Note: the PDK is modified. The flow below ran on ASAP7 with modified .lib files, in which the cells' delays, pin capacitances and power were randomly rescaled. The results are therefore not those of the original ASAP7. The other PDK files (.lef, .gds, wire RC) are unchanged.

==> config.mk <==
export PLATFORM = asap7
export DESIGN_NAME = sram_d_arbiter
export DESIGN_NICKNAME = d
export VERILOG_FILES = /design/src/rtl/sram_pkg.sv /design/src/rtl/owner_fifo.sv /design/src/rtl/sram_d_arbiter.sv
export SDC_FILE = /design/constraint.sdc
export NUM_CORES = 1
export LEC_CHECK = 0
export ABC_AREA = 1
export BC_NLDM_LIB_FILES = /design/modified/asap7sc7p5t_AO_RVT_FF_nldm_211120.lib /design/modified/asap7sc7p5t_INVBUF_RVT_FF_nldm_220122.lib /design/modified/asap7sc7p5t_OA_RVT_FF_nldm_211120.lib /design/modified/asap7sc7p5t_SIMPLE_RVT_FF_nldm_211120.lib /design/modified/asap7sc7p5t_SEQ_RVT_FF_nldm_220123.lib
export BUFFER_PORTS_ARGS = -buffer_cell BUFx3_ASAP7_75t_R
export CORE_ASPECT_RATIO = 1.2
export CORE_UTILIZATION = 30
export CORNER = BC
export DETAILED_ROUTE_END_ITERATION = 8
export HOLD_SLACK_MARGIN = 8.0
export PLACE_DENSITY = 0.75
export SYNTH_ARGS = -nofsm -noshare
export SYNTH_HDL_FRONTEND = slang
export SYNTH_SLANG_ARGS = --single-unit
==> constraint.sdc <==
# times in ps, capacitances in fF
create_clock -name clk_i -period 120 [get_ports clk_i]
set_input_delay 12 -clock clk_i [delete_from_list [all_inputs] [get_ports clk_i]]
set_output_delay 12 -clock clk_i [all_outputs]
set_load 2 [all_outputs]
==> src/rtl/sram_pkg.sv <==
`default_nettype none
// ============================================================================
// Module   : sram_pkg
// Purpose  : Shared types and defaults for the SRAM data-port arbiter slice.
//            Holds the master-ID enum used to tag outstanding transactions
//            and the default depth of the response-owner FIFO.
// Revision : 1.0 - initial release
// ============================================================================
package sram_pkg;

  // Master identifiers: core data port and wishbone/debug bridge.
  typedef enum logic {
    M_CORE   = 1'b0,
    M_BRIDGE = 1'b1
  } master_id_e;

  // Default number of outstanding responses the arbiter can track.
  localparam int unsigned c_rsp_depth_default = 2;

  // The master that is not 'id'; used to rotate the priority pointer.
  function automatic master_id_e other_master(input master_id_e id);
    return (id == M_CORE) ? M_BRIDGE : M_CORE;
  endfunction

endpackage : sram_pkg
`default_nettype wire

==> src/rtl/owner_fifo.sv <==
`default_nettype none
// ============================================================================
// Module   : owner_fifo
// Purpose  : Small FIFO recording which master owns each outstanding SRAM
//            transaction, so responses can be routed back in order.
// Ports    : clk_i     - clock (rising edge)
//            rst_i     - synchronous active-high reset, empties the FIFO
//            push_i    - write push_id_i at the tail
//            push_id_i - owner of the transaction just accepted
//            pop_i     - drop the head entry
//            head_o    - owner at the head (valid when empty_o is low)
//            full_o    - no room for another entry
//            empty_o   - no entries held
// Revision : 1.0 - initial release
// ============================================================================
module owner_fifo
  import sram_pkg::*;
#(
  parameter int unsigned DEPTH = c_rsp_depth_default
) (
  input  logic       clk_i,
  input  logic       rst_i,
  input  logic       push_i,
  input  master_id_e push_id_i,
  input  logic       pop_i,
  output master_id_e head_o,
  output logic       full_o,
  output logic       empty_o
);

  localparam int unsigned c_ptr_w = $clog2(DEPTH);
  localparam logic [c_ptr_w:0] c_full_count = (c_ptr_w + 1)'(DEPTH);

  master_id_e         r_mem [DEPTH];
  logic [c_ptr_w-1:0] r_wr_ptr;
  logic [c_ptr_w-1:0] r_rd_ptr;
  logic [c_ptr_w:0]   r_count;

  logic w_push;
  logic w_pop;

  // Full/empty come from the separate count; pointers simply wrap because
  // DEPTH is a power of two.
  assign full_o  = (r_count == c_full_count);
  assign empty_o = (r_count == '0);
  assign head_o  = r_mem[r_rd_ptr];

  // Guard against misuse so the count can never over/underflow.
  assign w_push = push_i && !full_o;
  assign w_pop  = pop_i && !empty_o;

  always_ff @(posedge clk_i) begin
    if (rst_i) begin
      r_wr_ptr <= '0;
      r_rd_ptr <= '0;
      r_count  <= '0;
    end else begin
      if (w_push) begin
        r_mem[r_wr_ptr] <= push_id_i;
        r_wr_ptr        <= r_wr_ptr + 1'b1;
      end
      if (w_pop) begin
        r_rd_ptr <= r_rd_ptr + 1'b1;
      end
      // Simultaneous push and pop leaves the count unchanged.
      case ({w_push, w_pop})
        2'b10:   r_count <= r_count + 1'b1;
        2'b01:   r_count <= r_count - 1'b1;
        default: r_count <= r_count;
      endcase
    end
  end

endmodule : owner_fifo
`default_nettype wire

==> src/rtl/sram_d_arbiter.sv <==
`default_nettype none
// ============================================================================
// Module   : sram_d_arbiter
// Purpose  : Two-master OBI arbiter in front of the SRAM data port. Muxes the
//            core data port (m0) and the wishbone/debug bridge (m1) onto one
//            SRAM request channel with zero added latency, and routes each
//            response back to the master that issued it.
// Ports    : clk_i, rst_i          - clock, synchronous active-high reset
//            m*_req_i / m*_gnt_o   - master request handshake
//            m*_addr/we/be/wdata_i - master request fields
//            m*_rvalid/rdata_o     - master response
//            sram_d_*_o            - muxed request to the SRAM
//            sram_d_gnt/rvalid/rdata_i - SRAM grant and response
//            protocol_err_o        - sticky: response seen with no owner
// Revision : 1.0 - initial release
// ============================================================================
module sram_d_arbiter
  import sram_pkg::*;
#(
  parameter int unsigned RSP_DEPTH = c_rsp_depth_default,
  parameter int unsigned FAIR_RR   = 1
) (
  input  logic        clk_i,
  input  logic        rst_i,

  input  logic        m0_req_i,
  output logic        m0_gnt_o,
  input  logic [31:0] m0_addr_i,
  input  logic        m0_we_i,
  input  logic [3:0]  m0_be_i,
  input  logic [31:0] m0_wdata_i,
  output logic        m0_rvalid_o,
  output logic [31:0] m0_rdata_o,

  input  logic        m1_req_i,
  output logic        m1_gnt_o,
  input  logic [31:0] m1_addr_i,
  input  logic        m1_we_i,
  input  logic [3:0]  m1_be_i,
  input  logic [31:0] m1_wdata_i,
  output logic        m1_rvalid_o,
  output logic [31:0] m1_rdata_o,

  output logic        sram_d_req_o,
  output logic [31:0] sram_d_addr_o,
  output logic        sram_d_we_o,
  output logic [3:0]  sram_d_be_o,
  output logic [31:0] sram_d_wdata_o,
  input  logic        sram_d_gnt_i,
  input  logic        sram_d_rvalid_i,
  input  logic [31:0] sram_d_rdata_i,

  output logic        protocol_err_o
);

  master_id_e r_prio;
  logic       r_protocol_err;

  master_id_e w_winner;
  logic       w_any_req;
  logic       w_accept;
  logic       w_rsp;
  master_id_e w_head;
  logic       w_full;
  logic       w_empty;

  // --------------------------------------------------------------------------
  // Winner selection: a lone requester always wins; on contention either the
  // rotating pointer or fixed m0 priority decides.
  // --------------------------------------------------------------------------
  always_comb begin
    w_winner = M_CORE;
    if (m0_req_i && m1_req_i) begin
      w_winner = (FAIR_RR != 0) ? r_prio : M_CORE;
    end else if (m1_req_i) begin
      w_winner = M_BRIDGE;
    end
  end

  assign w_any_req = m0_req_i || m1_req_i;

  // Requests are withheld while the owner FIFO is full so that every
  // accepted grant is guaranteed a slot for its owner tag.
  assign sram_d_req_o   = !rst_i && w_any_req && !w_full;
  assign sram_d_addr_o  = (w_winner == M_BRIDGE) ? m1_addr_i  : m0_addr_i;
  assign sram_d_we_o    = (w_winner == M_BRIDGE) ? m1_we_i    : m0_we_i;
  assign sram_d_be_o    = (w_winner == M_BRIDGE) ? m1_be_i    : m0_be_i;
  assign sram_d_wdata_o = (w_winner == M_BRIDGE) ? m1_wdata_i : m0_wdata_i;

  assign w_accept = sram_d_req_o && sram_d_gnt_i;
  assign m0_gnt_o = w_accept && (w_winner == M_CORE);
  assign m1_gnt_o = w_accept && (w_winner == M_BRIDGE);

  // --------------------------------------------------------------------------
  // Response routing: the head of the owner FIFO names the destination.
  // A response with nothing outstanding is dropped and flagged.
  // --------------------------------------------------------------------------
  assign w_rsp       = !rst_i && sram_d_rvalid_i && !w_empty;
  assign m0_rvalid_o = w_rsp && (w_head == M_CORE);
  assign m1_rvalid_o = w_rsp && (w_head == M_BRIDGE);
  assign m0_rdata_o  = m0_rvalid_o ? sram_d_rdata_i : '0;
  assign m1_rdata_o  = m1_rvalid_o ? sram_d_rdata_i : '0;

  assign protocol_err_o = r_protocol_err;

  owner_fifo #(
    .DEPTH (RSP_DEPTH)
  ) u_owner_fifo (
    .clk_i     (clk_i),
    .rst_i     (rst_i),
    .push_i    (w_accept),
    .push_id_i (w_winner),
    .pop_i     (w_rsp),
    .head_o    (w_head),
    .full_o    (w_full),
    .empty_o   (w_empty)
  );

  // Priority pointer hands precedence to the master that just lost out.
  always_ff @(posedge clk_i) begin
    if (rst_i) begin
      r_prio <= M_CORE;
    end else if (w_accept) begin
      r_prio <= other_master(w_winner);
    end
  end

  always_ff @(posedge clk_i) begin
    if (rst_i) begin
      r_protocol_err <= 1'b0;
    end else if (sram_d_rvalid_i && w_empty) begin
      r_protocol_err <= 1'b1;
    end
  end

endmodule : sram_d_arbiter
`default_nettype wire

==> asap7_excerpts/config.mk <==
# Excerpt of asap7/config.mk
# A value set with ?= is a default, which the design's own settings replace.
export DONT_USE_CELLS          = *x1p*_ASAP7* *xp*_ASAP7*
export DONT_USE_CELLS          += SDF* ICG*
export PLACE_DENSITY ?= 0.60
export MIN_ROUTING_LAYER       ?= M2
export MIN_CLK_ROUTING_LAYER   ?= M4
export MAX_ROUTING_LAYER       ?= M7
==> asap7_excerpts/tech.lef <==
# Excerpt of asap7/lef/asap7_tech_1x_201209.lef
LAYER M2
  TYPE ROUTING ;
  DIRECTION HORIZONTAL ;
  WIDTH 0.018 ;
  PITCH 0.045 0.036 ;
END M2
LAYER M3
  TYPE ROUTING ;
  DIRECTION VERTICAL ;
  PITCH 0.036 ;
  WIDTH 0.018 ;
END M3
LAYER M4
  TYPE ROUTING ;
  DIRECTION HORIZONTAL ;
  PITCH 0.048 ;
  WIDTH 0.024 ;
END M4
LAYER M5
  TYPE ROUTING ;
  DIRECTION VERTICAL ;
  PITCH 0.048 ;
  WIDTH 0.024 ;
END M5
LAYER M6
  TYPE ROUTING ;
  DIRECTION HORIZONTAL ;
  PITCH 0.064 ;
  WIDTH 0.032 ;
END M6
LAYER M7
  TYPE ROUTING ;
  DIRECTION VERTICAL ;
  PITCH 0.064 ;
  WIDTH 0.032 ;
  TYPE ROUTING ;
  DIRECTION VERTICAL ;
END M7
# Excerpt of asap7/lef/asap7sc7p5t_28_R_1x_220121a.lef
SITE asap7sc7p5t
  CLASS CORE ;
  SIZE 0.054 BY 0.270 ;
END asap7sc7p5t
==> asap7_excerpts/setRC.tcl <==
# Excerpt of asap7/setRC.tcl
# Resistance in kohm and capacitance in fF, per um of wire. Final timing uses extracted values instead.
set_layer_rc -layer M2 -resistance 4.62311E-02 -capacitance 1.84542E-01
set_layer_rc -layer M3 -resistance 3.63251E-02 -capacitance 1.53955E-01
set_layer_rc -layer M4 -resistance 2.03083E-02 -capacitance 1.89434E-01
set_layer_rc -layer M5 -resistance 1.93005E-02 -capacitance 1.71593E-01
set_layer_rc -layer M6 -resistance 1.18619E-02 -capacitance 1.76146E-01
set_layer_rc -layer M7 -resistance 1.25311E-02 -capacitance 1.47030E-01
set_wire_rc -signal -resistance 3.23151E-02 -capacitance 1.73323E-01
set_wire_rc -clock -resistance 5.13971E-02 -capacitance 1.44549E-01
==> asap7_excerpts/modified/cells.lib <==
/* Modified .lib (not the original ASAP7 values) */
/* An excerpt, not the whole library; the values are the modified ones that the flow read. It holds,
   for a selection of cell families, the type with the most total area after synthesis of the first
   run. It also covers part of the worst setup path after layout of the first run. Some of that
   path's arcs have their delay table, with only the index points near the path's slews and loads.
   Further tables are examples, with their first few index points only. All files have the units and
   conditions of the first. Other cells, attributes and tables are omitted. */
/* /design/modified/asap7sc7p5t_AO_RVT_FF_nldm_211120.lib (modified) */
library (asap7sc7p5t_AO_RVT_FF_nldm_211120) {
  delay_model : table_lookup;
  capacitive_load_unit (1,ff);
  leakage_power_unit : "1pW";
  time_unit : "1ps";
  voltage_unit : "1V";
  nom_voltage : 0.77;
  lu_table_template (delay_template_7x7_x1) {
    variable_1 : input_net_transition;
    variable_2 : total_output_net_capacitance;
  }
  power_lut_template (power_template_7x7_x1) {
    variable_1 : input_transition_time;
    variable_2 : total_output_net_capacitance;
  }
  cell (AO21x1_ASAP7_75t_R) {
    area : 0.08748;
    leakage_power () {
      value : 78.7345;
    }
    pin (Y) {
      direction : output;
      function : "(A1 * A2) + (B)";
      max_capacitance : 46.08;
      internal_power () {
        related_pin : "B";
        when : "(!A1 * !A2)";
        rise_power (power_template_7x7_x1) {
          index_1 ("5, 10, 20");
          index_2 ("0.72, 1.44, 2.88");
          values ( \
            "0.11958, 0.125206, 0.130085", \
            "0.113839, 0.118468, 0.123517", \
            "0.110477, 0.114673, 0.120006" \
          );
        }
      }
    }
    pin (A1) {
      direction : input;
      capacitance : 0.489806;
    }
    pin (A2) {
      direction : input;
      capacitance : 0.500997;
    }
    pin (B) {
      direction : input;
      capacitance : 0.501226;
    }
  }
  cell (AO21x2_ASAP7_75t_R) {
    area : 0.10206;
    pin (Y) {
      direction : output;
      function : "(A1 * A2) + (B)";
      max_capacitance : 92.16;
      timing () {
        related_pin : "A2";
        timing_sense : positive_unate;
        timing_type : combinational;
        cell_fall (delay_template_7x7_x1) {
          index_1 ("5, 10");
          index_2 ("2.88, 5.76, 11.52, 23.04");
          values ( \
            "13.4443, 16.3179, 21.3731, 30.8818", \
            "14.3737, 17.2583, 22.3068, 31.8285" \
          );
        }
      }
    }
    pin (A1) {
      direction : input;
      capacitance : 0.489512;
    }
    pin (A2) {
      direction : input;
      capacitance : 0.502091;
    }
    pin (B) {
      direction : input;
      capacitance : 0.502291;
    }
  }
}
/* /design/modified/asap7sc7p5t_INVBUF_RVT_FF_nldm_220122.lib (modified) */
library (asap7sc7p5t_INVBUF_RVT_FF_nldm_211120) {
  lu_table_template (delay_template_7x7_x1) {
    variable_1 : input_net_transition;
    variable_2 : total_output_net_capacitance;
  }
  cell (BUFx12f_ASAP7_75t_R) {
    area : 0.26244;
    leakage_power () {
      value : 391.395;
    }
    pin (Y) {
      direction : output;
      function : "A";
      max_capacitance : 368.64;
    }
    pin (A) {
      direction : input;
      capacitance : 2.54971;
    }
  }
  cell (BUFx6f_ASAP7_75t_R) {
    area : 0.1458;
    pin (Y) {
      direction : output;
      function : "A";
      max_capacitance : 184.32;
      timing () {
        related_pin : "A";
        timing_sense : positive_unate;
        timing_type : combinational;
        cell_fall (delay_template_7x7_x1) {
          index_1 ("20, 40, 80");
          index_2 ("5.76, 11.52");
          values ( \
            "15.1911, 17.4678", \
            "18.9756, 21.3578", \
            "24.304, 26.866" \
          );
        }
      }
    }
    pin (A) {
      direction : input;
      capacitance : 1.3065;
    }
  }
  cell (INVx1_ASAP7_75t_R) {
    area : 0.04374;
    leakage_power () {
      value : 30.6592;
    }
    pin (Y) {
      direction : output;
      function : "!A";
      max_capacitance : 46.08;
      timing () {
        related_pin : "A";
        timing_sense : negative_unate;
        timing_type : combinational;
        cell_fall (delay_template_7x7_x1) {
          index_1 ("20, 40, 80");
          index_2 ("0.72, 1.44, 2.88");
          values ( \
            "6.3996, 8.73777, 12.3487", \
            "8.04188, 11.1944, 16.0771", \
            "9.98125, 14.2115, 20.6581" \
          );
        }
      }
    }
    pin (A) {
      direction : input;
      capacitance : 0.683716;
    }
  }
}
/* /design/modified/asap7sc7p5t_OA_RVT_FF_nldm_211120.lib (modified) */
library (asap7sc7p5t_OA_RVT_FF_nldm_211120) {
  lu_table_template (delay_template_7x7_x1) {
    variable_1 : input_net_transition;
    variable_2 : total_output_net_capacitance;
  }
  cell (OAI21x1_ASAP7_75t_R) {
    area : 0.11664;
    leakage_power () {
      value : 111.721;
    }
    pin (Y) {
      direction : output;
      function : "(!A1 * !A2) + (!B)";
      max_capacitance : 46.08;
      timing () {
        related_pin : "A1";
        timing_sense : negative_unate;
        timing_type : combinational;
        cell_rise (delay_template_7x7_x1) {
          index_1 ("5, 10, 20");
          index_2 ("0.72, 1.44");
          values ( \
            "4.80318, 6.01023", \
            "5.7516, 6.9397", \
            "7.3344, 8.80394" \
          );
        }
      }
    }
    pin (A1) {
      direction : input;
      capacitance : 0.855055;
    }
    pin (A2) {
      direction : input;
      capacitance : 0.744455;
    }
    pin (B) {
      direction : input;
      capacitance : 0.951434;
    }
  }
}
/* /design/modified/asap7sc7p5t_SIMPLE_RVT_FF_nldm_211120.lib (modified) */
library (asap7sc7p5t_SIMPLE_RVT_FF_nldm_250407) {
  lu_table_template (delay_template_7x7) {
    variable_1 : input_net_transition;
    variable_2 : total_output_net_capacitance;
  }
  power_lut_template (power_template_7x7) {
    variable_1 : input_transition_time;
    variable_2 : total_output_net_capacitance;
  }
  cell (AND2x2_ASAP7_75t_R) {
    area : 0.08748;
    cell_leakage_power : 116.979;
    leakage_power () {
      value : 116.979;
    }
    pin (Y) {
      direction : output;
      function : "(A * B)";
      max_capacitance : 92.16;
      timing () {
        related_pin : "A";
        timing_sense : positive_unate;
        timing_type : combinational;
        cell_rise (delay_template_7x7) {
          index_1 ("5, 10, 20");
          index_2 ("1.44, 2.88, 5.76");
          values ( \
            "14.6598, 17.17, 21.5001", \
            "15.6383, 18.1461, 22.4705", \
            "17.3846, 19.9057, 24.2429" \
          );
        }
      }
      internal_power () {
        related_pin : "B";
        rise_power (power_template_7x7) {
          index_1 ("5, 10");
          index_2 ("1.44, 2.88");
          values ( \
            "0.461979, 0.477406", \
            "0.454994, 0.468478" \
          );
        }
      }
    }
    pin (A) {
      direction : input;
      capacitance : 0.537251;
    }
    pin (B) {
      direction : input;
      capacitance : 0.54816;
    }
  }
  cell (NAND2x1_ASAP7_75t_R) {
    area : 0.08748;
    cell_leakage_power : 54.7671;
    leakage_power () {
      value : 54.7671;
    }
    pin (Y) {
      direction : output;
      function : "(!A) + (!B)";
      max_capacitance : 46.08;
      timing () {
        related_pin : "A";
        timing_sense : negative_unate;
        timing_type : combinational;
        cell_rise (delay_template_7x7) {
          index_1 ("5, 10, 20");
          index_2 ("0.72, 1.44, 2.88");
          values ( \
            "7.98759, 10.0499, 14.0588", \
            "9.6758, 11.7504, 15.7866", \
            "12.6631, 15.1316, 19.3269" \
          );
        }
      }
    }
    pin (A) {
      direction : input;
      capacitance : 0.960292;
    }
    pin (B) {
      direction : input;
      capacitance : 0.961689;
    }
  }
  cell (NOR2x2_ASAP7_75t_R) {
    area : 0.1458;
    cell_leakage_power : 62.3888;
    leakage_power () {
      value : 62.3888;
    }
    pin (Y) {
      direction : output;
      function : "(!A * !B)";
      max_capacitance : 92.16;
      timing () {
        related_pin : "B";
        timing_sense : negative_unate;
        timing_type : combinational;
        cell_rise (delay_template_7x7) {
          index_1 ("10, 20, 40");
          index_2 ("1.44, 2.88");
          values ( \
            "8.15358, 10.4417", \
            "10.0907, 13.1215", \
            "12.6901, 16.619" \
          );
        }
      }
      internal_power () {
        related_pin : "B";
        rise_power (power_template_7x7) {
          index_1 ("5, 10, 20");
          index_2 ("1.44, 2.88");
          values ( \
            "1.21175, 1.23864", \
            "1.18165, 1.20739", \
            "1.1776, 1.18601" \
          );
        }
      }
    }
    pin (A) {
      direction : input;
      capacitance : 2.06614;
    }
    pin (B) {
      direction : input;
      capacitance : 2.18205;
    }
  }
  cell (OR2x2_ASAP7_75t_R) {
    area : 0.08748;
    cell_leakage_power : 85.4392;
    leakage_power () {
      value : 85.4392;
    }
    pin (Y) {
      direction : output;
      function : "(A) + (B)";
      max_capacitance : 92.16;
      timing () {
        related_pin : "B";
        timing_sense : positive_unate;
        timing_type : combinational;
        cell_fall (delay_template_7x7) {
          index_1 ("5, 10, 20");
          index_2 ("1.44, 2.88");
          values ( \
            "17.523, 20.1661", \
            "19.133, 21.7807", \
            "22.4045, 25.0374" \
          );
        }
      }
    }
    pin (A) {
      direction : input;
      capacitance : 0.568378;
    }
    pin (B) {
      direction : input;
      capacitance : 0.566322;
    }
  }
  cell (XOR2x2_ASAP7_75t_R) {
    area : 0.16038;
    cell_leakage_power : 162.452;
    leakage_power () {
      value : 162.452;
    }
    pin (Y) {
      direction : output;
      function : "(A * !B) + (!A * B)";
      max_capacitance : 92.16;
      timing () {
        related_pin : "A";
        timing_sense : non_unate;
        timing_type : combinational;
        cell_rise (delay_template_7x7) {
          index_1 ("5, 10, 20");
          index_2 ("1.44, 2.88, 5.76");
          values ( \
            "17.8379, 19.8343, 23.2327", \
            "18.971, 20.9705, 24.3683", \
            "20.9416, 22.9428, 26.3427" \
          );
        }
      }
    }
    pin (A) {
      direction : input;
      capacitance : 0.716995;
    }
    pin (B) {
      direction : input;
      capacitance : 0.778853;
    }
  }
}
/* /design/modified/asap7sc7p5t_SEQ_RVT_FF_nldm_220123.lib (modified) */
library (asap7sc7p5t_SEQ_RVT_FF_nldm_220123) {
  lu_table_template (delay_template_7x7) {
    variable_1 : input_net_transition;
    variable_2 : total_output_net_capacitance;
  }
  cell (DFFHQNx1_ASAP7_75t_R) {
    area : 0.2916;
    leakage_power () {
      value : 93.4328;
    }
    pin (QN) {
      direction : output;
      function : "IQN";
      max_capacitance : 46.08;
      timing () {
        related_pin : "CLK";
        timing_sense : non_unate;
        timing_type : rising_edge;
        cell_rise (delay_template_7x7) {
          index_1 ("5, 10");
          index_2 ("1.44, 2.88");
          values ( \
            "37.4571, 42.9582", \
            "39.0055, 44.5129" \
          );
        }
      }
    }
    pin (CLK) {
      direction : input;
      capacitance : 0.407168;
    }
    pin (D) {
      direction : input;
      capacitance : 0.484653;
    }
    ff (IQN,IQNN) {
      clocked_on : "CLK";
      next_state : "!D";
    }
  }
}
# results with the modified .lib
After elaboration in Yosys (flattened, before gate mapping)
Memory sizes are Yosys's and may differ from the RTL's. A register that Yosys moved wholly into a read port is not among the register bits.
Cells that the tools add are included.
{"block": "totals", "mem_count": 1, "wordCells": 49, "ram_bits": 2, "regBits": 6}
{"block": "classes", "addsub": 4, "eq_ne": 3, "reduce_logical": 19, "n_bitwise": 2, "mux": 15}
{"name": "u_owner_fifo.r_mem", "words": 2, "word_bits": 1, "rd": 1, "rd_ports_with_merged_regs": 1, "write_ports": 1, "line_no": "owner_fifo.sv:34", "source": "master_id_e r_mem [DEPTH];"}
{"cell": "2-to-1 mux 32 bit", "n": 4}
{"cell": "logical AND 1 bit", "n": 13}
{"cell": "2-to-1 mux 1 bit", "n": 9}
{"cell": "equality test 2 bit (second input constant)", "n": 2}
{"cell": "2-to-1 mux 4 bit", "n": 1}
{"cell": "case mux 2 bit (2 select lines)", "n": 1}
{"cell": "zero test 1 bit", "n": 3}
{"cell": "adder 1 bit (second input constant)", "n": 2}
{"cell": "adder 2 x 1 -> 2 bit (second input constant)", "n": 1}
{"cell": "equality test 2 x 1 -> 1 bit (second input constant)", "n": 1}
{"cell": "zero test 2 bit", "n": 1}
{"cell": "inverter 1 bit", "n": 2}
{"cell": "nonzero test 2 bit", "n": 1}
{"cell": "subtractor 2 x 1 -> 2 bit (second input constant)", "n": 1}
{"cell": "logical OR 1 bit", "n": 1}

Logic depth before layout (Yosys ltp)
Gate-level depths: netlist of the first run.
{"block": "logic_depth", "depth_word": 8, "depth_mapped": 7, "mapped_depth_nobuf": 6}

Cells and area by module
Synthesis of the first run repeated with hierarchy kept, for this count alone.
{"block": "unflattened", "hier_cells": 339, "area_unflattened_um2": 37.937}
{"mod": "sram_d_arbiter", "cells_each": 294, "seq_area_each_um2": 0.583, "n_inst": 1, "area_each_um2": 32.251}
{"mod": "owner_fifo", "cells_each": 45, "seq_area_each_um2": 2.041, "n_inst": 1, "area_each_um2": 5.686}

Worst setup path after synthesis of the first run
OpenSTA, ideal clock, no wires.
{"block": "synth_path", "path_kind": "reg-to-reg", "start": "register u_owner_fifo.r_count[1]", "end": "register u_owner_fifo.r_wr_ptr", "arrival_ps": 119.2, "path_slack_ps": -14.5, "path_buffers": 0, "path_stages_with_launch": 5, "cell_sequence": "DFFHQNx1 > INVx2 > AOI211x1 > NAND2x1 > AND3x2"}
{"block": "synth_between", "elab_chain_len": 5}
{"element": "start, declared", "line_no": "owner_fifo.sv:37", "source": "logic [c_ptr_w:0] r_count;"}
{"element": "start signal, assigned", "line_no": "owner_fifo.sv:67", "source": "2'b10: r_count <= r_count + 1'b1;"}
{"element": "start signal, assigned", "line_no": "owner_fifo.sv:68", "source": "2'b01: r_count <= r_count - 1'b1;"}
{"element": "start signal, assigned", "line_no": "owner_fifo.sv:69", "source": "default: r_count <= r_count;"}
{"element": "equality test 2 bit (*)", "line_no": "owner_fifo.sv:44", "source": "assign full_o = (r_count == c_full_count);"}
{"element": "zero test 1 bit (*)", "line_no": "owner_fifo.sv:49, sram_d_arbiter.sv:84"}
{"element": "logical AND 1 bit", "line_no": "sram_d_arbiter.sv:84", "source": "assign sram_d_req_o = !rst_i && w_any_req && !w_full;"}
{"element": "logical AND 1 bit", "line_no": "sram_d_arbiter.sv:90", "source": "assign w_accept = sram_d_req_o && sram_d_gnt_i;"}
{"element": "logical AND 1 bit (*)", "line_no": "owner_fifo.sv:49", "source": "assign w_push = push_i && !full_o;"}
{"element": "end signal, assigned", "line_no": "owner_fifo.sv:60", "source": "r_wr_ptr <= r_wr_ptr + 1'b1;"}
{"element": "end, declared", "line_no": "owner_fifo.sv:35", "source": "logic [c_ptr_w-1:0] r_wr_ptr;"}
Every way passes the cells marked *; elsewhere a longest branch is shown, timed or not.
A chain may end at the register's enable or synchronous reset.

The excerpt's cells in the synthesized netlist of the first run
{"lib_cell": "NOR2x2", "n": 49, "area_um2": 7.144}
{"lib_cell": "AO21x1", "n": 73, "area_um2": 6.386}
{"lib_cell": "AND2x2", "n": 70, "area_um2": 6.124}
{"lib_cell": "DFFHQNx1", "n": 9, "area_um2": 2.624}
{"lib_cell": "INVx1", "n": 42, "area_um2": 1.837}
{"lib_cell": "BUFx12f", "n": 6, "area_um2": 1.575}
{"lib_cell": "OAI21x1", "n": 5, "area_um2": 0.583}
{"lib_cell": "NAND2x1", "n": 6, "area_um2": 0.525}
{"lib_cell": "BUFx6f", "n": 3, "area_um2": 0.437}
{"lib_cell": "XOR2x2", "n": 2, "area_um2": 0.321}
{"lib_cell": "OR2x2", "n": 2, "area_um2": 0.175}
{"lib_cell": "types not in the excerpt (12)", "n": 51, "area_um2": 4.797}
{"lib_cell": "total", "n": 318, "area_um2": 32.528}

Worst setup path after layout of the first run, arc by arc
Extracted parasitics: loads include the wires, and delays are computed at the effective capacitance, not at the whole load.
{"block": "layout_launch", "path_kind": "reg-to-output", "launch_clock_arrival_ps": 28.4}
{"lib_cell": "DFFHQNx1", "arc": "CLK -> QN", "edges": "rise -> rise", "input_wire_delay_ps": 0.0, "in_slew_ps": 7.9, "load_fF": 2.09, "arc_delay_ps": 40.8, "t_out_ps": 69.3}
{"lib_cell": "INVx1", "arc": "A -> Y", "edges": "rise -> fall", "input_wire_delay_ps": 0.1, "in_slew_ps": 21.6, "load_fF": 1.63, "arc_delay_ps": 9.4, "t_out_ps": 78.7}
{"lib_cell": "OR2x2", "arc": "B -> Y", "edges": "fall -> fall", "input_wire_delay_ps": 0.1, "in_slew_ps": 11.6, "load_fF": 0.54, "arc_delay_ps": 18.0, "t_out_ps": 96.8}
{"lib_cell": "AO21x2", "arc": "A2 -> Y", "edges": "fall -> fall", "input_wire_delay_ps": 0.0, "in_slew_ps": 6.5, "load_fF": 10.23, "arc_delay_ps": 19.7, "t_out_ps": 116.6}
{"lib_cell": "BUFx6f", "arc": "A -> Y", "edges": "fall -> fall", "input_wire_delay_ps": 1.6, "in_slew_ps": 22.8, "load_fF": 10.91, "arc_delay_ps": 17.4, "t_out_ps": 135.7}
{"lib_cell": "NOR2x2", "arc": "B -> Y", "edges": "fall -> rise", "input_wire_delay_ps": 0.8, "in_slew_ps": 11.8, "load_fF": 1.13, "arc_delay_ps": 8.0, "t_out_ps": 144.5}
{"lib_cell": "BUFx3", "arc": "A -> Y", "edges": "rise -> rise", "input_wire_delay_ps": 0.1, "in_slew_ps": 10.4, "load_fF": 2.25, "arc_delay_ps": 11.8, "t_out_ps": 156.5}
{"block": "layout_capture", "arrival_ps": 156.7, "required_ps": 108.0, "path_slack_ps": -48.7}

# results with the modified .lib
==> results of run 1 <==
-- cells in the final DEF (no fill, tap or decap), types with 2 or more instances in the layout --
cell type,Yosys,routed
AOI211x1,4,4
AOI21x1,4,4
AO21x2,0,2
NAND2x1,6,4
OAI21x1,5,5
INVx4,0,2
OR2x2,2,2
OA21x2,3,5
BUFx4,0,3
INVx1,42,41
BUFx6f,3,33
AND2x2,70,61
AND2x4,0,9
INVx2,4,4
XOR2x2,2,2
DFFHQNx1,9,8
AO21x1,73,71
BUFx3,0,332
NAND2x2,0,2
BUFx2,14,7
BUFx12f,6,5
NOR2x2,49,63
-- metal layers --
| metal | vias up | share of wire (%) | GRT usage (%) |
|---|---|---|---|
| M1 | 1704 | - | - |
| M2 | 1962 | 28 | 20.8 |
| M3 | 414 | 39 | 21.1 |
| M4 | 198 | 19 | 9.21 |
| M5 | 0 | 14 | 8.35 |
| M6 | 0 | 0 | 0 |
| M7 | - | 0 | 0 |
-- layout make-up --
type / instances / area [um^2] / area share (%)
Multi-Input combinational cell: 239 / 26.2 / 37.5
Timing Repair inverter: 2 / 0.190 / 0.272
Clock buffer: 4 / 0.379 / 0.544
Sequential cell: 9 / 2.64 / 3.78
Tap cell: 82 / 2.39 / 3.43
Inverter: 47 / 2.23 / 3.20
Timing Repair Buffer: 377 / 35.7 / 51.2
-- where the power goes --
part           switching, W  internal (W)  total (W)  leakage [nW]
combinational      0.000356      0.000379   0.000735          43.2
sequential        0.0000145      0.000125   0.000140         0.910
clock             0.0000356     0.0000435  0.0000790         0.204
-- kinds of logic after synthesis --
logic type,count (synthesis),share of synthesized area (%)
flops,9,8.07
compound gates,91,26.8
simple gates,144,47.6
buf+inv,72,16.6
xor+xnor,2,0.986
-- synthesized netlist by cell type (all sizes together) --
master / n / share of area [%]
AOI21: 4 / 1.4
BUF: 25 / 10
OAI21: 5 / 1.8
OA211: 1 / 0.36
AND3: 2 / 0.58
NAND2: 6 / 1.6
DFFHQN: 9 / 8.1
OA21: 3 / 0.94
INV: 47 / 6.6
AND2: 70 / 19
OR2: 2 / 0.54
AOI211: 4 / 2.2
NOR2: 64 / 26
AO21: 73 / 20
AOI22: 1 / 0.45
XOR2: 2 / 0.99
-- worst paths after layout --
kind / from / end / slack, ps / cells after the start
setup / recovery: flip-flop / m1_rdata_o[24] / -49 / 6
hold / removal: sram_d_gnt_i / u_owner_fifo.r_wr_ptr / 11 / 4
setup reg to reg: r_prio / u_owner_fifo.r_mem[0] / -20 / 8
hold reg to reg: u_owner_fifo.r_wr_ptr / u_owner_fifo.r_mem[0] / 36 / 1
-- stage by stage --
step	std cells	hold WS, ps	setup WS (ps)	power, W	utilization, %
after global placement	722	25.4	-23.5	0.000798	60.4
after floorplan	318	13.4	-14.2	0.000521	-
after detailed placement	722	25.5	-26.7	0.000803	60.4
after global routing	760	10.7	-53.7	0.000996	66.7
final	760	11.1	-48.7	0.000954	66.7
after CTS	758	11.0	-49.2	0.000952	66.0
-- worst min-delay path, stage by stage --
cell and delay [ps]:
BUFx2 9, BUFx3 10, AO21x1 9, AND3x2 11
-- what timing repair did --
| item | CTS | global route |
|---|---|---|
| setup buffers | 8 | 2 |
| resized for setup | 79 | 9 |
| cloned | 21 | 1 |
| endpoints found under the setup margin | 144 | 144 |
| hold buffers | 5 | 0 |
| pin swaps | 16 | 15 |
| endpoints found under the hold margin | 6 | 0 |
==> impl_metrics.yaml, run 1 <==
run_status:
  status: "finished with violations"
  violations: "setup timing"
floorplan:
  core_um2: 105
  die_h_um: 13.4
  dieArea_um2: 154
  start_util_pct: 31.1
  row_count: 41
  die_w_um: 11.5
  io_pins: 315
drt:
  drt-total-wl_mm: 1.56
  wl_m3_um: 614
  wl_per_cell_um: 2.05
  num_vias: 4278
  drt-m2-wl_um: 441
  drc: 0
  wl_m4_um: 291
  via_per_inst: 5.63
  drt-initial-drc-count: 32
  first_pass_iters: 3
  antenna_left: 0
timing:
  fin_skew_ps: 0.784
  layout_setup_ws_ps: -48.7
  max_freq_ghz: 5.93
  hold_viol: 0
  finalSetupTns_ps: -6085
  finalMaxSlewViolations: 0
  min_period_over_period_pct: 141
  setup_viol: 144
  tightest_slew_ps: 32.6
  slew_headroom_pct: 89.8
  period_needed_ps: 169
  rsz0062_at_grt: "true"
place:
  dp_hpwl_mm: 1.29
  place_congestion: 0.594
  io_buffers: 314
  placed_cell_area_um2: 63.2
clocking:
  numCtsBuffers: 3
  root_buffer: "BUFx4"
  cts_tree: "built"
  cts_max_level: 1
  clock_path_buffers: 2
  clk_latency_ps: 29
  path_clk_slew_ps: 8
  cts_sinks: 9
global_route:
  grt_overflow: 0
  grt_max_degree: 19
  grt_pass1_wl_mm: 2.34
  gr-usage-all-layers_pct: 11.9
  grt_pass1_vias: 4495
layout:
  antenna_cells: 0
  fillers: 586
  postLayoutCellArea_um2: 69.7
  syn_to_final_growth_pct: 114
  nets: 855
  drive_above_1_share_pct: 79.4
logic_synthesis:
  syn-cell-area_um2: 32.5
  ys_ff_latch: 9
  avgSynthCellArea_um2: 0.102
  ys.warnings.count: 1
  syn_nets: 494
  yosysSeqAreaShare_pct: 8.07
  synthesis.instances: 318
  synthDistinctLibCells: 23
power:
  powerDensity_nw_per_um2: 13700
  ir_worst_vdd_mv: 4.48
  p_leak_nw: 44.3
setup_path:
  path_class: "reg2out"
  cp_slowest_cell: "DFFHQNx1"
  crit_arrival_ps: 157
  crit_chain: "INVx1, OR2x2, AO21x2, BUFx6f, NOR2x2, BUFx3"
  required_ps: 108
  end_kind: "primary output"
  cp.buffers_inverters: 3
  cp-start-kind: "flip-flop"
  path_max_fanout: 7
  cp_top_family: "flip-flops"
  crit_path_max_incr_delay_ps: 41
job:
  cap_violations: 0
hold_path:
  hp-class: "in2reg"
No activity file was read; power rests on OpenSTA's default activity.
==> run 2, diff against run 1 <==
CELL_PAD_IN_SITES_DETAIL_PLACEMENT = 0   (was not set)
CELL_PAD_IN_SITES_GLOBAL_PLACEMENT = 1   (was not set)
CORE_UTILIZATION = 20   (was 30)
PLACE_DENSITY = not set   (was 0.75)
PLACE_DENSITY_LB_ADDON = 0.1   (was not set)
# results with the modified .lib
==> run 2 against run 1 <==
Compared with the run above: the flow still finishes with violations (setup timing); worst hold slack worse by 0.32 ps; power up 2.5%; global-route usage is 3.6 points lower.
==> impl_metrics.yaml, run 2 (same netlist as run 1, synthesis figures left out) <==
setup_path:
  required_ps: 108
  path_max_fanout: 6
  path_class: "reg2out"
  end_kind: "primary output"
  cp-start-kind: "flip-flop"
  crit_arrival_ps: 157
power:
  p_int_w: 0.000565
  p_sw_share_pct: 42.2
  total_power_w: 0.000978
  p_sw_w: 0.000413
  powerDensity_nw_per_um2: 13500
  ir_worst_vdd_mv: 3.37
  seqPwrFrac_pct: 14.3
  combPwrFrac_pct: 77.5
  p_leak_nw: 47.7
  pwr-share-clk_pct: 8.2
clocking:
  clk_latency_ps: 29
  numCtsBuffers: 3
  path_clk_slew_ps: 8
  cts_max_level: 1
  clock_path_buffers: 2
  cts_tree: "built"
  cts_sinks: 9
  root_buffer: "BUFx4"
layout:
  antenna_cells: 0
  final_common_cell: "BUFx3"
  regArea_um2: 2.64
  drive_above_1_share_pct: 79.1
  fillers: 884
  syn_to_final_growth_pct: 122
  nets: 851
  layout_common_cells: "334 x BUFx3, 71 x AO21x1, 61 x NOR2x2"
  multi_input_area_um2: 27.5
drt:
  first_pass_iters: 2
  num_vias: 4092
  drt-total-wl_mm: 1.51
  wl_per_cell_um: 1.95
  antenna_left: 0
  drt-initial-drc-count: 51
  via_per_inst: 5.27
  drc: 0
place:
  dp_hpwl_mm: 1.30
  pre_cts_ws_ps: -24.0
  io_buffers: 314
  place_congestion: 0.593
timing:
  min_period_over_period_pct: 140
  hold-worst-slack_ps: 10.7
  finalMaxSlewViolations: 0
  hold_viol: 0
  period_needed_ps: 169
  max_freq_ghz: 5.93
  tightest_slew_ps: 37.5
  setup_viol: 143
  slew_headroom_pct: 88.3
  fin_skew_ps: 0.815
  layout_setup_ws_ps: -48.6
  finalSetupTns_ps: -6116
  rsz0062_at_grt: "true"
floorplan:
  die_w_um: 13.6
  die_h_um: 16.0
  row_count: 51
  io_pins: 315
  core_um2: 160
  dieArea_um2: 218
  start_util_pct: 20.3
global_route:
  grt_max_degree: 12
  gr-usage-all-layers_pct: 8.32
  grt_pass1_vias: 4309
  grt_overflow: 0
  grt_pass1_wl_mm: 2.28
run_status:
  violations: "setup timing"
  status: "finished with violations"
job:
  cap_violations: 0
hold_path:
  hp-class: "in2reg"
==> run 2: cell count changes in the layout (fill, tap and decap cells not counted), sizes merged <==
cell	change
INV	-1
BUF	-1
OA21	-2
==> run 2: repair_timing <==
item,4_1_cts,5_1_grt
pin swaps,30,17
setup buffers,16,3
gates resized for setup,84,25
cloned,14,0
endpoints found under the setup margin,144,144
endpoints found under the hold margin,6,0
hold buffers,6,0
==> run 2: layout make-up <==
type	count	share of cell area, %
Clock buffer	4	0.525
Inverter	47	3.13
Multi-Input combinational cell	237	38.0
Sequential cell	9	3.65
Tap cell	102	4.12
Timing Repair Buffer	376	50.4
Timing Repair inverter	1	0.161
==> run 2: worst max-delay path: stages (launching register included) <==
cell and delay (ps):
DFFHQNx1 41, INVx1 9, OR2x2 18, AO21x2 18
BUFx10 18, NOR2x2 8, BUFx3 11
==> run 2: path summary, 6_finish.rpt <==
kind	start	end	slack (ps)	cells after the start
min reg2reg	u_owner_fifo.r_rd_ptr	u_owner_fifo.r_rd_ptr	37	1
max	flip-flop	m1_rdata_o[22]	-49	6
min	sram_d_gnt_i	u_owner_fifo.r_wr_ptr	11	4
max reg2reg	u_owner_fifo.r_count[1]	u_owner_fifo.r_count[0]	-18	7
==> run 2: power by group through the flow <==
| stage | Combinational (W) | Sequential (W) | Clock (W) |
|---|---|---|---|
| after detailed placement | 0.000661 | 0.000142 | 0 |
| after floorplan | 0.000377 | 0.000144 | 0 |
| after global placement | 0.000662 | 0.000142 | 0 |
| final | 0.000758 | 0.000139 | 0.0000805 |
| after global routing | 0.000795 | 0.000141 | 0.0000858 |
| after CTS | 0.000750 | 0.000140 | 0.0000813 |
==> run 2: metrics by stage <==
stage / std cells / util [%] / instance area [um^2]
2_1_floorplan: 318 / - / 33.1
3_3_place_gp: 738 / 39.8 / 63.6
3_5_place_dp: 738 / 39.8 / 63.6
4_1_cts: 776 / 44.4 / 70.9
5_1_grt: 776 / 45.2 / 72.3
6_report: 776 / 45.2 / 72.3
==> run 2: layer usage <==
layer | routed length (um) | vias to the layer above | global-route usage [%]
M1 | - | 1692 | -
M2 | 459 | 1851 | 14.7
M3 | 587 | 396 | 14.6
M4 | 289 | 153 | 6.97
M5 | 177 | 0 | 5.21
M6 | 0 | 0 | 0
M7 | 0 | - | 0
==> run 3, diff against run 2 <==
CORE_UTILIZATION = 22   (was 20)
clock period = 163 ps   (was 120 ps; I/O delays follow)
# results with the modified .lib
==> run 3 against run 2 <==
Compared with the run above: the run still ends with setup timing unresolved; worst hold slack got worse by 0.82 ps; final area rose by 1.1%; clock power fell by 27%; critical path type unchanged; worst setup slack better by 37 ps; global-route usage increased by 0.40 points; sequential share of layout area down 0.059 points.
==> impl_metrics.yaml, run 3 (same netlist as run 1, synthesis figures left out) <==
setup_path:
  reg2regPathDepth: 7
  cp.buffers_inverters: 3
  r2r-end: "u_owner_fifo.r_count[1]"
  cp-endpoint: "m1_rdata_o[7]"
  crit_chain: "INVx1, OR2x2, AO21x2, BUFx10, NOR2x2, BUFx3"
  path_class: "reg2out"
  crit_arrival_ps: 158
  end_kind: "primary output"
  cp_top_family: "flip-flops"
  cp-start-kind: "flip-flop"
  cp_slowest_cell: "DFFHQNx1"
  crit_path_max_incr_delay_ps: 41
  ff2ff_setup_slack_ps: 24
  rr_startpoint: "u_owner_fifo.r_count[1]"
  path_max_fanout: 6
  path_depth: 6
  required_ps: 147
drt:
  via_per_inst: 5.35
  wl_m4_um: 324
  wl_per_cell_um: 2.06
  drt-m2-wl_um: 413
  drt-total-wl_mm: 1.56
  drc: 0
  wl_m3_um: 636
  antenna_left: 0
  drt-initial-drc-count: 36
  first_pass_iters: 2
  num_vias: 4043
layout:
  regArea_um2: 2.62
  fillers: 838
  multi_input_area_um2: 29.4
  syn_to_final_growth_pct: 125
  antenna_cells: 0
  post-route-util_pct: 49.9
  nets: 834
  layout_common_cells: "321 x BUFx3, 71 x AO21x1, 68 x AND2x4"
  final_common_cell: "BUFx3"
  stdcell_count: 755
  drive_above_1_share_pct: 78.4
clocking:
  cts_sinks: 9
  path_clk_slew_ps: 9
  cts_tree: "built"
  numCtsBuffers: 3
  cts_max_level: 1
  root_buffer: "BUFx4"
  clk_latency_ps: 29
  clock_path_buffers: 2
power:
  powerDensity_nw_per_um2: 9900
  ir_worst_vdd_mv: 3.76
  p_leak_nw: 50.4
  total_power_w: 0.000723
place:
  dp_hpwl_mm: 1.30
  place_congestion: 0.588
  dp.cells: 721
  io_buffers: 314
  pre_cts_ws_ps: 13.3
global_route:
  grt_pass1_vias: 4267
  grt_max_degree: 23
  grt_pass1_wl_mm: 2.17
  grt_overflow: 0
  grt.m3_usage_pct: 15.4
  grt_use_m2_pct: 14.0
  gr-usage-all-layers_pct: 8.71
  grt_use_m4_pct: 8.49
  top_usage_layer: "M3"
floorplan:
  row_count: 49
  die_w_um: 13.1
  start_util_pct: 22.2
  io_pins: 315
  dieArea_um2: 201
  die_h_um: 15.3
  core_um2: 146
timing:
  period_needed_ps: 174
  setup_viol: 131
  finalMaxSlewViolations: 0
  max_freq_ghz: 5.73
  rsz0062_at_grt: "true"
  min_period_over_period_pct: 107
  hold_viol: 0
  fin_skew_ps: 1.00
  layout_setup_ws_ps: -11.4
  tightest_slew_ps: 28.7
  slew_headroom_pct: 91.0
  finalSetupTns_ps: -775
run_status:
  violations: "setup timing"
  status: "finished with violations"
job:
  cap_violations: 0
hold_path:
  hp-class: "in2reg"
## run 3: changes by cell type in the layout (fill, tap and decap cells not counted), sizes merged
| cell | previous run | this run |
|---|---|---|
| BUF | 380 | 363 |
## run 3: timing repair
action                                  4_1_cts  5_1_grt
gates cloned                                 10        6
endpoints found under the setup margin      137      136
hold buffers                                  6        0
pin swaps                                    32       39
gates resized for setup                      90       72
setup buffers                                 8        1
endpoints found under the hold margin         6        0
## run 3: metal layers
layer  share of wire [%]  up-vias
M2                    27     1827
M3                    41      409
M4                    21      149
M7                     0        -
M5                    12        0
M6                     0        0
M1                     -     1658
## run 3: power breakdown
| group | internal [W] | total (W) | switching [W] |
|---|---|---|---|
| combinational | 0.000291 | 0.000561 | 0.000270 |
| sequential | 0.0000919 | 0.000103 | 0.0000113 |
| clock | 0.0000320 | 0.0000589 | 0.0000268 |
## run 3: stage by stage
stage | hold slack (ps) | instance area, um^2
2_1_floorplan | 17.4 | 32.5
3_3_place_gp | 28.1 | 61.3
4_1_cts | 10.0 | 68.4
3_5_place_dp | 28.3 | 61.3
6_report | 9.92 | 73.1
5_1_grt | 11.2 | 73.1
## run 3: final cells by class
type / instances / area share (%)
well taps: 98 / 3.91
flip-flops and latches: 9 / 3.59
clock buffers: 4 / 0.519
inverters: 47 / 3.05
repair inverters: 1 / 0.200
repair buffers: 359 / 48.5
multi-input cells: 237 / 40.2
## run 3: worst min-delay path by stage
stage,cells after the start,from,slack [ps],end
6_report,5,rst_i,10,u_owner_fifo.r_count[0]
5_1_grt,5,rst_i,11,u_owner_fifo.r_count[0]
4_1_cts,5,rst_i,10,u_owner_fifo.r_count[0]
3_5_place_dp,3,sram_d_gnt_i,28,u_owner_fifo.r_count[1]
3_3_place_gp,3,sram_d_gnt_i,28,u_owner_fifo.r_count[1]
2_1_floorplan,2,sram_d_gnt_i,17,u_owner_fifo.r_count[1]
## run 3: worst register-to-register path: stages, from the launching register on
cell and delay [ps]:
DFFHQNx1 38, BUFx3 16, INVx2 6, AOI211x1 16, BUFx3 19, XOR2x2 21, AOI211x1 8, BUFx2 12
